`src/rtl/fpu_add_ctrl_if.sv`:
```
// Request/response bundle between the FPU issue logic and fpu_add_ctrl.
// Both channels: a transfer occurs on a rising clock edge where valid and ready are both high; the producer holds valid and payload stable until then.
interface fpu_add_ctrl_if;
   logic        req_valid_i;
   logic        req_ready_o;
   logic [31:0] op_a_i;
   logic [31:0] op_b_i;
   logic        sub_i;
   logic        rsp_valid_o;
   logic        rsp_ready_i;
   logic [31:0] rsp_result_o;
   logic [3:0]  rsp_flags_o;

   modport slave (
      input  req_valid_i, op_a_i, op_b_i, sub_i, rsp_ready_i,
      output req_ready_o, rsp_valid_o, rsp_result_o, rsp_flags_o
   );
   modport master (
      output req_valid_i, op_a_i, op_b_i, sub_i, rsp_ready_i,
      input  req_ready_o, rsp_valid_o, rsp_result_o, rsp_flags_o
   );
endinterface

```
`src/rtl/fpu_add_ctrl.sv`:
```
// Sequencer around the combinational fpu_add datapath: unpack, special-case, normalize, round, pack.
// Optional macro FPU_ADD_CTRL_FAST_NORM_EN: single-cycle leading-zero normalization instead of one bit per cycle.
module fpu_add_ctrl #(
   parameter int NORM_MAX = 26
) (
   input  logic          clk_i,
   input  logic          rst_i,
   fpu_add_ctrl_if.slave bus,
   output logic          busy_o,
   output logic [32:0]   add_a_o,
   output logic [32:0]   add_b_o,
   output logic [2:0]    add_exc_o,
   input  logic [33:0]   add_res_i,
   output logic [2:0]    dbg_state_o
);

   typedef enum logic [2:0] {S_IDLE, S_ADD, S_NORM, S_ROUND, S_DONE} state_t;

   state_t      state_q;
   logic [32:0] a_q, b_q;
   logic [2:0]  exc_q;
   logic        snan_q, negz_q;
   logic        sign_q, guard_q;
   logic [9:0]  exp_q;
   logic [24:0] man_q;
   logic [31:0] res_q;
   logic [3:0]  flags_q;
   logic        rsp_valid_q;

   logic [32:0] a_d, b_d;
   logic [2:0]  exc_d;
   logic        snan_d, negz_d, b_sign_d;
   logic        a_nan, b_nan, a_inf, b_inf;
   logic [31:0] canned_res_d;
   logic [3:0]  canned_flags_d;
   logic [24:0] rnd_d;
   logic [23:0] rman_d;
   logic [9:0]  rexp_d;
   logic [31:0] pack_res_d;
   logic [3:0]  pack_flags_d;

   assign bus.req_ready_o  = (state_q == S_IDLE);
   assign bus.rsp_valid_o  = rsp_valid_q;
   assign bus.rsp_result_o = res_q;
   assign bus.rsp_flags_o  = flags_q;
   assign busy_o           = (state_q != S_IDLE);
   assign add_a_o          = a_q;
   assign add_b_o          = b_q;
   assign add_exc_o        = exc_q;
   assign dbg_state_o      = state_q;

   // Operand unpack and special-operand classification at capture time.
   always_comb begin
      b_sign_d = bus.op_b_i[31] ^ bus.sub_i;
      a_d      = {bus.op_a_i[31], bus.op_a_i[30:23], |bus.op_a_i[30:23], bus.op_a_i[22:0]};
      b_d      = {b_sign_d, bus.op_b_i[30:23], |bus.op_b_i[30:23], bus.op_b_i[22:0]};
      a_nan    = (&bus.op_a_i[30:23]) & (|bus.op_a_i[22:0]);
      b_nan    = (&bus.op_b_i[30:23]) & (|bus.op_b_i[22:0]);
      a_inf    = (&bus.op_a_i[30:23]) & ~(|bus.op_a_i[22:0]);
      b_inf    = (&bus.op_b_i[30:23]) & ~(|bus.op_b_i[22:0]);
      snan_d   = (a_nan & ~bus.op_a_i[22]) | (b_nan & ~bus.op_b_i[22]);
      negz_d   = bus.op_a_i[31] & (bus.op_a_i[30:0] == 31'd0) &
                 b_sign_d & (bus.op_b_i[30:0] == 31'd0);
      exc_d    = 3'd0;
      if (a_nan | b_nan)                            exc_d = 3'd1;
      else if (a_inf & b_inf & (bus.op_a_i[31] != b_sign_d)) exc_d = 3'd4;
      else if (a_inf)                               exc_d = bus.op_a_i[31] ? 3'd3 : 3'd2;
      else if (b_inf)                               exc_d = b_sign_d ? 3'd3 : 3'd2;
   end

   always_comb begin
      canned_res_d   = 32'hFF80_0000;
      canned_flags_d = 4'b0000;
      case (exc_q)
         3'd1: begin canned_res_d = 32'h7FC0_0000; canned_flags_d = {snan_q, 3'b000}; end
         3'd4: begin canned_res_d = 32'h7FC0_0000; canned_flags_d = 4'b1000; end
         3'd2: canned_res_d = 32'h7F80_0000;
         default: canned_res_d = 32'hFF80_0000;
      endcase
   end

   // Round-to-nearest-even on the guard bit alone, with carry-out renormalization.
   always_comb begin
      rnd_d = {1'b0, man_q[23:0]} + {24'd0, guard_q & man_q[0]};
      if (rnd_d[24]) begin
         rman_d = rnd_d[24:1];
         rexp_d = exp_q + 10'd1;
      end else begin
         rman_d = rnd_d[23:0];
         rexp_d = exp_q;
      end
      if (rexp_d >= 10'd255) begin
         pack_res_d   = {sign_q, 8'hFF, 23'd0};
         pack_flags_d = 4'b0101;
      end else if ((rexp_d <= 10'd1) && !rman_d[23]) begin
         pack_res_d   = {sign_q, 8'd0, rman_d[22:0]};
         pack_flags_d = {2'b00, guard_q & (rman_d != 24'd0), guard_q};
      end else begin
         pack_res_d   = {sign_q, rexp_d[7:0], rman_d[22:0]};
         pack_flags_d = {3'b000, guard_q};
      end
   end

`ifdef FPU_ADD_CTRL_FAST_NORM_EN
   logic [4:0] lz_d;
   logic [9:0] max_sh_d, sh_d;
   always_comb begin
      lz_d = 5'd24;
      for (int i = 0; i < 24; i++) begin
         if (man_q[i]) lz_d = 5'(23 - i);
      end
      max_sh_d = (exp_q > 10'd1) ? (exp_q - 10'd1) : 10'd0;
      sh_d     = ({5'd0, lz_d} < max_sh_d) ? {5'd0, lz_d} : max_sh_d;
   end
`else
   localparam int CW = $clog2(NORM_MAX + 1);
   logic [CW-1:0] cnt_q;
   logic          norm_stop_d;
   // Leave NORM on the shift that normalizes, reaches the denormal floor, or hits the cap.
   assign norm_stop_d = man_q[22] | (exp_q <= 10'd2) | (cnt_q == CW'(NORM_MAX - 1));
`endif

   always_ff @(posedge clk_i or posedge rst_i) begin
      if (rst_i) begin
         state_q     <= S_IDLE;
         a_q         <= '0;
         b_q         <= '0;
         exc_q       <= '0;
         snan_q      <= 1'b0;
         negz_q      <= 1'b0;
         sign_q      <= 1'b0;
         guard_q     <= 1'b0;
         exp_q       <= '0;
         man_q       <= '0;
         res_q       <= '0;
         flags_q     <= '0;
         rsp_valid_q <= 1'b0;
`ifndef FPU_ADD_CTRL_FAST_NORM_EN
         cnt_q       <= '0;
`endif
      end else begin
         case (state_q)
            S_IDLE: begin
               if (bus.req_valid_i) begin
                  a_q     <= a_d;
                  b_q     <= b_d;
                  exc_q   <= exc_d;
                  snan_q  <= snan_d;
                  negz_q  <= negz_d;
                  state_q <= S_ADD;
               end
            end
            S_ADD: begin
               if (exc_q != 3'd0) begin
                  res_q   <= canned_res_d;
                  flags_q <= canned_flags_d;
                  state_q <= S_DONE;
               end else begin
                  sign_q  <= add_res_i[33];
                  exp_q   <= {2'b00, add_res_i[32:25]};
                  man_q   <= add_res_i[24:0];
                  guard_q <= 1'b0;
`ifndef FPU_ADD_CTRL_FAST_NORM_EN
                  cnt_q   <= '0;
`endif
                  state_q <= S_NORM;
               end
            end
            S_NORM: begin
               if (man_q[24]) begin
                  man_q   <= {1'b0, man_q[24:1]};
                  guard_q <= man_q[0];
                  exp_q   <= exp_q + 10'd1;
                  state_q <= S_ROUND;
               end else if (man_q == 25'd0) begin
                  sign_q  <= negz_q;
                  exp_q   <= 10'd0;
                  state_q <= S_ROUND;
`ifdef FPU_ADD_CTRL_FAST_NORM_EN
               end else begin
                  man_q   <= man_q << sh_d;
                  exp_q   <= exp_q - sh_d;
                  state_q <= S_ROUND;
               end
`else
               end else if (!man_q[23] && (exp_q > 10'd1)) begin
                  man_q <= {man_q[23:0], 1'b0};
                  exp_q <= exp_q - 10'd1;
                  cnt_q <= cnt_q + 1'b1;
                  if (norm_stop_d) state_q <= S_ROUND;
               end else begin
                  state_q <= S_ROUND;
               end
`endif
            end
            S_ROUND: begin
               res_q   <= pack_res_d;
               flags_q <= pack_flags_d;
               state_q <= S_DONE;
            end
            S_DONE: begin
               // Result registers settle on DONE entry; valid is raised one cycle later.
               if (!rsp_valid_q) begin
                  rsp_valid_q <= 1'b1;
               end else if (bus.rsp_ready_i) begin
                  rsp_valid_q <= 1'b0;
                  state_q     <= S_IDLE;
               end
            end
            default: state_q <= S_IDLE;
         endcase
      end
   end

endmodule

```
`src/flat_wrapper.sv`:
```
// flat-port wrapper written by rule: the top's interface ports become plain ports
module fpu_add_ctrl_flat 
#(
   parameter int NORM_MAX = 26
)
  (clk_i, rst_i, busy_o, add_a_o, add_b_o, add_exc_o, add_res_i, dbg_state_o, bus_req_valid_i, bus_op_a_i, bus_op_b_i, bus_sub_i, bus_rsp_ready_i, bus_req_ready_o, bus_rsp_valid_o, bus_rsp_result_o, bus_rsp_flags_o);
  fpu_add_ctrl_if bus_i ();
  input  logic clk_i;
  input  logic rst_i;
  output logic busy_o;
  output logic [32:0] add_a_o;
  output logic [32:0] add_b_o;
  output logic [2:0] add_exc_o;
  input  logic [33:0] add_res_i;
  output logic [2:0] dbg_state_o;
  input wire logic [$bits(bus_i.req_valid_i)-1:0] bus_req_valid_i;
  input wire logic [$bits(bus_i.op_a_i)-1:0] bus_op_a_i;
  input wire logic [$bits(bus_i.op_b_i)-1:0] bus_op_b_i;
  input wire logic [$bits(bus_i.sub_i)-1:0] bus_sub_i;
  input wire logic [$bits(bus_i.rsp_ready_i)-1:0] bus_rsp_ready_i;
  output wire logic [$bits(bus_i.req_ready_o)-1:0] bus_req_ready_o;
  output wire logic [$bits(bus_i.rsp_valid_o)-1:0] bus_rsp_valid_o;
  output wire logic [$bits(bus_i.rsp_result_o)-1:0] bus_rsp_result_o;
  output wire logic [$bits(bus_i.rsp_flags_o)-1:0] bus_rsp_flags_o;
  assign bus_i.req_valid_i = bus_req_valid_i;
  assign bus_i.op_a_i = bus_op_a_i;
  assign bus_i.op_b_i = bus_op_b_i;
  assign bus_i.sub_i = bus_sub_i;
  assign bus_i.rsp_ready_i = bus_rsp_ready_i;
  assign bus_req_ready_o = bus_i.req_ready_o;
  assign bus_rsp_valid_o = bus_i.rsp_valid_o;
  assign bus_rsp_result_o = bus_i.rsp_result_o;
  assign bus_rsp_flags_o = bus_i.rsp_flags_o;
  fpu_add_ctrl #(.NORM_MAX(NORM_MAX)) u_core (.clk_i(clk_i), .rst_i(rst_i), .bus(bus_i), .busy_o(busy_o), .add_a_o(add_a_o), .add_b_o(add_b_o), .add_exc_o(add_exc_o), .add_res_i(add_res_i), .dbg_state_o(dbg_state_o));
endmodule
```
`config.mk`:
```
export PLATFORM = ihp-sg13g2
export DESIGN_NAME = fpu_add_ctrl_flat
export DESIGN_NICKNAME = d
export VERILOG_FILES = /design/src/rtl/fpu_add_ctrl_if.sv /design/src/rtl/fpu_add_ctrl.sv /design/src/flat_wrapper.sv
export SDC_FILE = /design/constraint.sdc
export NUM_CORES = 1
export LEC_CHECK = 0
export BUFFER_PORTS_ARGS = -buffer_cell sg13g2_buf_1
export CAP_MARGIN = 20
export CELL_PAD_IN_SITES_DETAIL_PLACEMENT = 0
export CELL_PAD_IN_SITES_GLOBAL_PLACEMENT = 1
export CORE_UTILIZATION = 44
export DETAILED_ROUTE_END_ITERATION = 7
export HOLD_SLACK_MARGIN = 0.06
export MAX_ROUTING_LAYER = Metal4
export PLACE_DENSITY = 0.88
export SLEW_MARGIN = 20
export SYNTH_ARGS = -nofsm -noshare
export SYNTH_HDL_FRONTEND = slang
export SYNTH_SLANG_ARGS = --single-unit
```
`constraint.sdc`:
```
create_clock -name clk_i -period 4.7 [get_ports clk_i]
set_input_delay 0.94 -clock clk_i [delete_from_list [all_inputs] [get_ports clk_i]]
set_output_delay 0.94 -clock clk_i [all_outputs]
set_load 0.1 [all_outputs]
```
# Word-level counts from Yosys, hierarchy flattened

Cells that the tools add are included.
Widths: inputs -> output; s select.

Mux-type cells: 51
Eq/ne operators: 23
Bitwise operators: 22
Reductions and logical operators: 29
$add $sub $neg: 4
Order comparisons: 4

Operators by type and width:

| kind                  | number |
|---|---|
| $pmux 32 s2           | 2 |
| $mux 25               | 4 |
| $logic_not 31->1      | 2 |
| $mux 31               | 2 |
| $mux 10               | 5 |
| $pmux 25 s2           | 1 |
| $reduce_or 23->1      | 2 |
| $mux 3                | 12 |
| $mux 32               | 1 |
| $add 24x1->25         | 1 |
| $logic_not 25->1      | 1 |
| $mux 24               | 1 |
| $reduce_bool 24->1    | 1 |
| $mux 5                | 4 |
| $pmux 10 s2           | 1 |
| $pmux 4 s2            | 2 |
| $reduce_and 8->1      | 2 |
| $reduce_or 8->1       | 2 |
| $pmux 3 s5            | 1 |
| $and 1x1->1           | 13 |
| $reduce_and 4->1      | 3 |
| $add 10x1->10 const B | 1 |
| $ge 10x8->1 const B   | 1 |
| $gt 10x1->1 const B   | 1 |
| 32 further kinds      | 67 |

Logic and storage cells: 148
Bits of input ports: 103
Output and inout bits: 111
Bits in registers: 153

# Logic depth before layout (Yosys ltp)

Gate-level depths: netlist of run 1.

Depth in word-level cells: 8
Gate-level depth with buffers: 10
Gate-level depth less buffers: 7

# Worst setup path after synthesis of run 1

OpenSTA, ideal clock, no wires.

Kind: flip-flop to output port
Start: reg u_core.state_q[1] (netlist: u_core.dbg_state_o[1])
End: out busy_o
Required time: 3.760 ns
Slack: 1.329 ns
Path buffers: 1
Cell stages (with the launch flop): 4
Arrival time: 2.431 ns
Cells stage by stage: dfrbpq_1 buf_2 nor3_1 inv_1

Word-level cells in the longest chain between the ends: 1

Ends and longest elaborated chain:

| element                  | RTL line            | RTL |
|---|---|---|
| start: declaration       | fpu_add_ctrl.sv:19  | `state_t state_q;` |
| start signal: assignment | fpu_add_ctrl.sv:125 | `state_q <= S_IDLE;` |
| start signal: assignment | fpu_add_ctrl.sv:150 | `state_q <= S_ADD;` |
| start signal: assignment | fpu_add_ctrl.sv:157 | `state_q <= S_DONE;` |
| $reduce_bool 3->1        | fpu_add_ctrl.sv:46  | `assign busy_o = (state_q != S_IDLE);` |
| end: declaration         | flat_wrapper.sv:10  | `output logic busy_o;` |

Every way passes these cells.

# Worst setup path after layout of run 1

Start: reg u_core.man_q[8]
End: reg u_core.man_q[4]

Word-level cells in the longest chain between the ends: 3

Ends and longest elaborated chain:

| element                           | RTL line            | RTL |
|---|---|---|
| start: declaration                | fpu_add_ctrl.sv:25  | `logic [24:0] man_q;` |
| start signal: assignment          | fpu_add_ctrl.sv:161 | `man_q <= add_res_i[24:0];` |
| start signal: assignment          | fpu_add_ctrl.sv:171 | `man_q <= {1'b0, man_q[24:1]};` |
| start signal: assignment          | fpu_add_ctrl.sv:187 | `man_q <= {man_q[23:0], 1'b0};` |
| $logic_not 25->1                  | fpu_add_ctrl.sv:175 | `end else if (man_q == 25'd0) begin` |
| $ne 3x2->1 (no source line)       | n/a                 |  |
| $reduce_and 4->1 (no source line) | n/a                 |  |

Every way passes these cells.
A chain may end at the register's enable or synchronous reset.

==> results.json, run 1 <==
{
  "status": "finished, violations left",
  "violations": "fanout limit",
  "fin_crit_sh": 0.487,
  "die_y_um": 221,
  "cts_tree": "done",
  "syn-num-nets": 953,
  "slew_viol_final": 0,
  "crit_type": "reg -> reg",
  "cts_setup_buffers": 0,
  "cts_htree_levels": 5,
  "dr.pass1.iters": 4,
  "grt_pass1_vias": 7421,
  "cts_hold_buffers": 0,
  "area_growth_pct": 17.7,
  "viasPerCell": 6.26,
  "coreArea_um2": 33600,
  "instances_no_fill": 1120,
  "layout-drive-gt1-share": 0.0527,
  "grt_pass1_wl_um": 51100,
  "combPwrFrac": 0.407,
  "cp_max_fo": 8,
  "p_per_area_nw_per_um2": 406,
  "power_frac_clock": 0.200,
  "post_cts_resized": 0,
  "drcViolationCount": 0,
  "rsz0062_at_grt": "false",
  "gp_congestion": 0.817,
  "fin_skew_ns": 0.00978,
  "route.vias.total": 7012,
  "clk_latency_ns": 0.36,
  "fmax_mhz": 437,
  "n_antenna_cell": 0,
  "syn-cell-area_um2": 15200,
  "seq_power_share": 0.392,
  "die-area_um2": 48700,
  "start_util": 0.452,
  "cp.required_ns": 4.94,
  "fill_cells": 1905,
  "drv_cap": 0,
  "grt_max_degree": 17,
  "grt_antenna_before_repair": 0,
  "cts_buffers": 49,
  "gr-usage-all-layers": 0.126,
  "synth_top_area_share": 0.494,
  "wl_metal4_um": 757,
  "tightest_slew_ns": 0.464,
  "antenna_left": 0,
  "synth_area_leaders": "dfrbpq_1, mux2_1, nand2_1",
  "wl_um": 33600,
  "crit_slowest_cell": "nand4_1",
  "hold_class": "reg -> reg",
  "p_int_mw": 4.31,
  "peakVddDrop_v": 0.00514,
  "max_stage_delay_ns": 0.45,
  "hpwlAfterDp_um": 27200,
  "fin_tns_setup_ns": 0,
  "syn_avg_cell_area_um2": 17.9,
  "nets": 1218,
  "syn-instance-count": 850,
  "synth_top_flop_cell": "dfrbpq_1",
  "ys_ff_latch": 153,
  "crit_chain": "nor4_1, nand4_1, o21ai_1, nand2_2, o21ai_1, buf_1, buf_1, mux2_1",
  "dr_wl_metal3_um": 15400,
  "setup_viol": 0,
  "end_kind": "flip-flop",
  "fin_ws_ns": 2.41,
  "critPathLaunchType": "flip-flop",
  "cts-root-buf": "buf_8",
  "synth_cell_type_count": 37,
  "max_slew_margin": 0.815,
  "yosysSeqAreaShare": 0.494,
  "grt_overflow_total": 0,
  "clock_sinks": 153,
  "p_sw_mw": 2.94,
  "clk_pin_slew_ns": 0.03,
  "worstPathArrival_ns": 2.53,
  "switching_share": 0.406,
  "hold_viol_final": 0,
  "leakagePower_nw": 1080,
  "ctsLongestPathBuffers": 3,
  "metal2_length_um": 17400,
  "num_io_pins": 214,
  "post-synth-top-area-cell": "dfrbpq_1",
  "drv_fanout": 1,
  "well_tap_count": 0,
  "place_worst_setup_slack_ns": 2.24,
  "period_needed_ns": 2.29,
  "synth.yosys.warnings": 1,
  "port_buffers": 213,
  "placementRows": 48,
  "drt-initial-drc-count": 406,
  "wl_per_cell_um": 30.0,
  "dpl.cell_count": 1064,
  "die_x_um": 221
}
## metrics by stage
step | power (mW) | hold slack, ns | utilization | area (µm²)
2_1_floorplan | 5.39 | 0.263 | - | 15200
3_3_place_gp | 5.78 | 0.272 | 0.486 | 16300
3_5_place_dp | 5.80 | 0.275 | 0.486 | 16300
4_1_cts | 7.27 | 0.283 | 0.532 | 17900
5_1_grt | 7.54 | 0.298 | 0.532 | 17900
6_report | 7.25 | 0.278 | 0.532 | 17900
## power groups by stage
stage	Combinational (mW)	Clock, mW	Sequential (mW)
6_report	2.95	1.45	2.84
5_1_grt	3.12	1.53	2.89
4_1_cts	2.96	1.46	2.84
3_5_place_dp	2.96	0	2.84
3_3_place_gp	2.93	0	2.84
2_1_floorplan	1.32	0	4.07
## per-layer routing
metal / vias up / GRT usage / share of wire
Metal5: - / - / 0
Metal4: 0 / 0.000992 / 0.023
Metal3: 118 / 0.150 / 0.46
Metal2: 3269 / 0.221 / 0.52
Metal1: 3625 / - / -
## synthesized netlist by cell type, drive strengths merged, types with 13 or more instances
cell and n:
and2 13, inv 31, nand4 22, buf 82, a21oi 41, nor2 62
a22oi 36, nor3 23, mux2 96, nor4 31, xor2 18, xnor2 24
nand3 18, nand2 74, o21ai 58, dfrbpq 153, nor2b 21
## flip-flops by register name (all words and copies together), names as in the netlist
| name | flops |
|---|---|
| u_core.cnt_q | 5 |
| u_core.guard_q | 1 |
| u_core.sign_q | 1 |
| u_core.bus.rsp_flags_o | 4 |
| u_core.bus.rsp_valid_o | 1 |
| u_core.add_a_o | 33 |
| u_core.bus.rsp_result_o | 32 |
| u_core.add_exc_o | 3 |
| u_core.add_b_o | 33 |
| u_core.man_q | 25 |
| u_core.snan_q | 1 |
| u_core.dbg_state_o | 3 |
| u_core.exp_q | 10 |
| u_core.negz_q | 1 |
## critical path: cells and delay by family (launching register included)
family	cells	cell delay, ns
flip-flops	1	0.26
multiplexers	1	0.21
buffers and inverters	2	0.52
AO/OA/AOI/OAI	2	0.36
AND/OR/NAND/NOR	3	0.82
## kinds of logic after synthesis
group                  Yosys count  synth area share
AO/OA/AOI/OAI                  151            0.0994
AND/OR/NAND/NOR                295             0.175
flip-flops                     153             0.494
buffers and inverters          113            0.0770
multiplexers                    96             0.115
XOR/XNOR                        42            0.0402
## placed cells by master, fill, tap and decap left out, drive strengths merged
master  instances
a21oi          41
nand3          18
nand4          22
inv            38
mux2           96
and4            5
or4             1
nor4           31
a21o            7
xor2           18
a22oi          36
nand2b          4
o21ai          58
nor3           23
a221oi          9
dfrbpq        153
nor2b          21
or3             3
or2            10
and3            7
nand3b          1
buf           345
nor2           62
nand2          74
and2           13
xnor2          24
## final timing paths
path                                                  from                         end  slack [ns]  cells past startpoint
max in group asynchronous                            rst_i          u_core.add_b_o[14]        2.65                      7
worst max-delay path                       u_core.man_q[8]             u_core.man_q[4]        2.41                      8
worst min-delay path            u_core.bus.rsp_result_o[0]  u_core.bus.rsp_result_o[0]        0.28                      2
min in group asynchronous                            rst_i            u_core.man_q[21]        0.95                      2
worst min register to register  u_core.bus.rsp_result_o[0]  u_core.bus.rsp_result_o[0]        0.28                      2
worst max register to register             u_core.man_q[8]             u_core.man_q[4]        2.41                      8
## area by class of cell
type	instances	area, µm²	area share
Timing Repair Buffer	296	2150	0.120
Sequential cell	153	7500	0.419
Inverter	31	169	0.00944
Clock inverter	7	38.1	0.00213
Multi-Input combinational cell	584	6520	0.365
Clock buffer	49	1500	0.0842
Power figures use the tool's default switching activity.
==> run 2, diff against run 1 <==
- ABC_AREA: default -> 1
- CORE_UTILIZATION: 44 -> 38
- PLACE_DENSITY: 0.88 -> 0.84
- clock period: 4.7 -> 1.8 ns (I/O delays scaled with it)
==> run 2 against run 1 <==
Sequential share of layout area down 2.6 points. Via count up 7.7%. Hold slack worse by 0.11 ns. Largest power group unchanged. Non-clock buffer count up 145. Combinational power rose to 2.7 times the previous value. Power rose to 2.6 times the previous value. The run ends with fanout limit, setup timing unresolved. Register-to-register slack worse by 2.9 ns. Critical path type unchanged. Global-route usage down 0.69 points.
==> results.json, run 2 <==
{
  "status": "finished, violations left",
  "violations": "fanout limit, setup timing",
  "critPathLaunchType": "flip-flop",
  "final_cell_mix": "buf_1, dfrbpq_1, inv_1",
  "synth_xor_area_frac": 0.0272,
  "syn-instance-count": 918,
  "cts-root-buf": "buf_8",
  "synth_area_leaders": "dfrbpq_1, nand2_1, mux2_1",
  "gr-usage-all-layers": 0.119,
  "crit_top_cell": "nor3_2",
  "hpwlAfterDp_um": 28400,
  "post-route-util": 0.508,
  "drcViolationCount": 0,
  "syn-cell-area_um2": 14400,
  "cp_top_family": "simple AND/OR/NAND/NOR gates",
  "placementRows": 51,
  "port_buffers": 213,
  "fmax_mhz": 433,
  "die_y_um": 230,
  "p_per_area_nw_per_um2": 990,
  "wl_um": 34900,
  "synthSimpleGateAreaFrac": 0.209,
  "dpl.cell_count": 1274,
  "fill_cells": 2216,
  "wl_per_cell_um": 25.7,
  "synth_top_area_share": 0.520,
  "synth_top_flop_cell": "dfrbpq_1",
  "cp.required_ns": 2.03,
  "period_needed_ns": 2.31,
  "synth.yosys.warnings": 1,
  "die_x_um": 230,
  "setup_viol": 34,
  "instances_no_fill": 1360,
  "drv_cap": 0,
  "fin_tns_setup_ns": -15.78,
  "fin_ws_ns": -0.509,
  "clk_pin_slew_ns": 0.03,
  "hold_viol_final": 0,
  "grtUsagemetal3": 0.148,
  "peakVddDrop_v": 0.0153,
  "synth_compound_area_frac": 0.110,
  "end_kind": "flip-flop",
  "drt-initial-drc-count": 340,
  "fin_skew_ns": 0.00480,
  "well_tap_count": 0,
  "cp_max_fo": 8,
  "yosysSeqAreaShare": 0.520,
  "fin_crit_sh": 1.28,
  "use_metal4": 0,
  "synth_most_common_cell": "dfrbpq_1",
  "synth_mux_area_frac": 0.0503,
  "use_metal2": 0.201,
  "path_buf_inv": 3,
  "max_slew_margin": 0.810,
  "drv_fanout": 1,
  "final_common_cell": "buf_1",
  "area_growth_pct": 32.0,
  "crit_type": "reg -> reg",
  "grt_antenna_before_repair": 0,
  "gp_congestion": 0.777,
  "dr.pass1.iters": 5,
  "ys_top_cells_by_count": "dfrbpq_1, inv_1, nand2_1",
  "grt_pass1_wl_um": 52500,
  "cts_tree": "done",
  "cts_hold_buffers": 0,
  "ctsLongestPathBuffers": 3,
  "syn-num-nets": 1021,
  "coreArea_um2": 37500,
  "grt_overflow_total": 0,
  "power.total_mw": 18.8,
  "n_antenna_cell": 0,
  "ys_ff_latch": 153,
  "layout-drive-gt1-share": 0.0971,
  "route.vias.total": 7555,
  "crit_slowest_cell": "dfrbpq_1",
  "antenna_left": 0,
  "crit_chain": "nand3_1, nor3_2, nand4_1, nor3_2, nand4_1, nor3_2, nand4_1, nor3_2, nand3_1, buf_4, xnor2_1, nand2_1, nor2_2, nand2_2, nand3_1, buf_4, buf_8, o21ai_1",
  "cts_buffers": 49,
  "clock_sinks": 153,
  "tightest_slew_ns": 0.476,
  "worstPathArrival_ns": 2.54,
  "rsz0062_at_grt": "true",
  "slew_viol_final": 0,
  "leakagePower_nw": 1260,
  "cts_htree_levels": 5,
  "viasPerCell": 5.56,
  "max_stage_delay_ns": 0.18,
  "clk_latency_ns": 0.37,
  "synth_cell_type_count": 29,
  "syn_avg_cell_area_um2": 15.7,
  "die-area_um2": 52800,
  "place_worst_setup_slack_ns": -0.507,
  "grt_pass1_vias": 7968,
  "grt_busiest_layer": "Metal2",
  "start_util": 0.385,
  "hold_class": "in -> reg",
  "num_io_pins": 214,
  "nets": 1458,
  "grt_max_degree": 17,
  "synth_comb_area_leader": "simple AND/OR/NAND/NOR gates",
  "post-synth-top-area-cell": "dfrbpq_1"
}
[run 2: cell count changes after synthesis, sizes merged, moves of 13 or more]
cell,delta
inv,+91
a21oi,+20
and2,-13
nand2,+53
nand3,+36
mux2,-56
nor2b,-14
nor2,+28
buf,-27
nor4,-14
xor2,-18
[run 2: timing repair]
action | 4_1_cts | 5_1_grt
pin swaps | 12 | 12
gates resized for setup | 10 | 33
setup buffers | 19 | 12
endpoints found under the setup margin | 34 | 66
[run 2: path summary, 6_finish.rpt]
check,startpoint,endpoint,slack [ns],cells past startpoint
setup / recovery,u_core.man_q[1],u_core.bus.rsp_result_o[7],-0.51,18
hold / removal,bus_op_a_i[8],u_core.add_a_o[8],0.17,3
min in group asynchronous,rst_i,u_core.add_b_o[1],0.26,2
hold reg to reg,u_core.bus.rsp_result_o[20],u_core.bus.rsp_result_o[20],0.28,2
setup reg to reg,u_core.man_q[1],u_core.bus.rsp_result_o[7],-0.51,18
max in group asynchronous,rst_i,u_core.bus.rsp_result_o[20],1.01,5
[run 2: routing by layer]
| metal | part of all wire | up-vias | wire, µm |
|---|---|---|---|
| Metal5 | 0 | - | 0 |
| Metal4 | 0.019 | 0 | 651 |
| Metal3 | 0.47 | 116 | 16500 |
| Metal2 | 0.51 | 3389 | 17800 |
| Metal1 | - | 4050 | - |
[run 2: kinds of logic (layout without fill, tap and decap cells)]
logic type      Yosys count  after routing
compound gates          163            163
xor+xnor                 27             27
buf+inv                 177            619
flops                   153            153
mux                      40             40
simple gates            358            358
[run 2: final cells by class]
class / instances / area (µm²) / share of cell area
timing repair buffer: 441 / 3490 / 0.183
multi-input combinational: 588 / 5820 / 0.306
clock buffer: 49 / 1500 / 0.0790
inverter: 122 / 688 / 0.0361
clock inverter: 7 / 38.1 / 0.00200
sequential: 153 / 7500 / 0.394
[run 2: through the flow]
| step | hold slack [ns] | cell area [µm²] |
|---|---|---|
| global route | 0.152 | 19000 |
| finish | 0.169 | 19000 |
| detailed placement | 0.280 | 17100 |
| CTS | 0.145 | 18800 |
| global placement | 0.275 | 17100 |
| floorplan | 0.269 | 14400 |
[run 2: tightest hold or removal path: stages]
cell     delay [ns]
buf_1          0.06
inv_1          0.03
a21oi_1        0.05
[run 2: power by group]
part           internal, mW  switching, mW
Combinational          1.92           6.00
Sequential             6.59          0.533
Clock                  2.64           1.17
Total                  11.1           7.70
==> run 3, diff against run 2 <==
- CORE_UTILIZATION: 38 -> 39
- CTS_BUF_LIST: default -> sg13g2_buf_4
- PLACE_DENSITY: 0.84 -> 0.86
==> run 3 against run 2 <==
The run still ends with fanout limit, setup timing unresolved. Sequential cell count did not move. Via count rose by 0.85%. Sequential share of layout area rose by 2.1 points. Hold slack got worse by 0.014 ns. Non-clock buffer count fell by 20. Global-route usage rose by 0.43 points. Clock power fell by 51%. Setup slack got worse by 0.24 ns. Power fell by 10%. Design area fell by 5.0%. Cell count fell by 1.5%. Combinational power barely moved. Critical path type unchanged.
==> results.json, run 3 (synthesis gave the netlist of run 2 again) <==
{
  "hold_viol_final": 0,
  "cts_buffers": 49,
  "hold_class": "in -> reg",
  "crit_slowest_cell": "nand4_1",
  "cp.required_ns": 2.05,
  "dr.pass1.iters": 5,
  "area_growth_pct": 25.4,
  "port_buffers": 213,
  "fin_tns_setup_ns": -23.98,
  "setup_viol": 34,
  "max_slew_margin": 0.808,
  "violations": "fanout limit, setup timing",
  "max_stage_delay_ns": 0.21,
  "drcViolationCount": 0,
  "grt_antenna_before_repair": 0,
  "drt-initial-drc-count": 404,
  "wl_metal4_um": 829,
  "crit_type": "reg -> reg",
  "drv_fanout": 1,
  "clk_pin_slew_ns": 0.04,
  "nets": 1438,
  "crit_chain": "nand3_1, nor3_2, nand4_1, nor3_2, nand4_1, nor3_2, nand4_1, nor3_2, nand3_1, buf_4, buf_1, nand2_2, nand2_2, nor2b_2, nand2_2, nand3_1, buf_8, buf_8, o21ai_1",
  "die_y_um": 227,
  "n_antenna_cell": 0,
  "rsz0062_at_grt": "true",
  "instances_no_fill": 1340,
  "gp_congestion": 0.789,
  "layout-drive-gt1-share": 0.0903,
  "coreArea_um2": 36300,
  "worstPathArrival_ns": 2.79,
  "grt_pass1_wl_um": 53300,
  "grt_max_degree": 17,
  "drv_cap": 0,
  "grt_pass1_vias": 7931,
  "dpl.cell_count": 1260,
  "hpwlAfterDp_um": 28800,
  "viasPerCell": 5.69,
  "grt_overflow_total": 0,
  "num_io_pins": 214,
  "fmax_mhz": 393,
  "path_buf_inv": 4,
  "cp_max_fo": 8,
  "ff2ff_path_depth": 19,
  "fin_crit_sh": 1.41,
  "well_tap_count": 0,
  "cp_top_family": "simple AND/OR/NAND/NOR gates",
  "cts-root-buf": "buf_4",
  "die-area_um2": 51700,
  "ctsLongestPathBuffers": 3,
  "clock_sinks": 153,
  "final_cell_mix": "buf_1, dfrbpq_1, inv_1",
  "end_kind": "flip-flop",
  "dr_wl_metal3_um": 16700,
  "placementRows": 50,
  "crit_top_cell": "nor3_2",
  "gr-usage-all-layers": 0.123,
  "power.total_mw": 16.9,
  "slew_viol_final": 0,
  "critPathLaunchType": "flip-flop",
  "route.vias.total": 7619,
  "start_util": 0.397,
  "period_needed_ns": 2.54,
  "tightest_slew_ns": 0.483,
  "p_per_area_nw_per_um2": 934,
  "clk_latency_ns": 0.39,
  "wl_per_cell_um": 26.3,
  "metal2_length_um": 17700,
  "cts_htree_levels": 5,
  "antenna_left": 0,
  "crit_cells": 19,
  "status": "finished, violations left",
  "leakagePower_nw": 1220,
  "peakVddDrop_v": 0.0197,
  "fin_ws_ns": -0.744,
  "wl_um": 35200,
  "die_x_um": 227,
  "holdPathStages": 3,
  "cts_tree": "done",
  "fin_skew_ns": 0.0137,
  "fill_cells": 2145,
  "place_worst_setup_slack_ns": -0.526,
  "final_common_cell": "buf_1"
}
## run 3: cell count changes in the layout (fill, tap and decap cells not counted), moves of 2 or more
| cell | previous run | this run |
|---|---|---|
| buf_4 | 5 | 57 |
| buf_8 | 46 | 13 |
| buf_16 | 16 | 0 |
| buf_1 | 403 | 391 |
| buf_2 | 20 | 9 |
| a21oi_1 | 59 | 61 |
| a21oi_2 | 2 | 0 |
## run 3: path summary, 6_finish.rpt
path                       slack, ns                     endpoint                        from
max                            -0.74  u_core.bus.rsp_result_o[18]              u_core.guard_q
min                             0.15           u_core.add_a_o[11]              bus_op_a_i[11]
max reg2reg                    -0.74  u_core.bus.rsp_result_o[18]              u_core.guard_q
min reg2reg                     0.29   u_core.bus.rsp_result_o[1]  u_core.bus.rsp_result_o[1]
max in group asynchronous       1.06           u_core.add_a_o[20]                       rst_i
min in group asynchronous       0.35              u_core.man_q[3]                       rst_i
## run 3: power breakdown
part	switching, mW	total, mW	internal, mW
clock network	0.874	1.88	1.00
registers	0.548	7.12	6.57
logic	6.03	7.90	1.87
total	7.45	16.9	9.45
## run 3: final cells by class
cell class,count,area [µm²],area share
Timing Repair Buffer,421,3340,0.185
Multi-Input combinational cell,588,5810,0.321
Sequential cell,153,7500,0.415
Inverter,122,686,0.0379
Clock buffer,49,711,0.0393
Clock inverter,7,38.1,0.00211
## run 3: worst reg2reg max path, stage by stage, from the launching register on
cell      delay, ns
dfrbpq_1       0.19
nand3_1        0.12
nor3_2         0.12
nand4_1        0.21
nor3_2         0.17
nand4_1        0.19
nor3_2         0.13
nand4_1        0.18
nor3_2         0.15
nand3_1        0.14
buf_4          0.13
buf_1          0.08
nand2_2        0.04
nand2_2        0.06
nor2b_2        0.09
nand2_2        0.04
nand3_1        0.10
buf_8          0.12
buf_8          0.08
o21ai_1        0.09
## run 3: timing repair
item                                    4_1_cts  5_1_grt
resized for setup                             5       35
endpoints found under the hold margin         0        0
endpoints found under the setup margin       35       68
pin swaps                                     4       18
setup buffers                                10       16
hold buffers                                  0        0
## run 3: per-stage QoR
step	instance area [µm²]	util	hold WS, ns
after CTS	17800	0.491	0.128
after global placement	16900	0.467	0.277
after global routing	18100	0.498	0.114
final	18100	0.498	0.155
after detailed placement	16900	0.467	0.281
after floorplan	14400	-	0.269
## run 3: per-layer routing
layer   global-route usage  share of wire
Metal4                   0          0.024
Metal5                   -              0
Metal2               0.208           0.50
Metal3               0.154           0.47
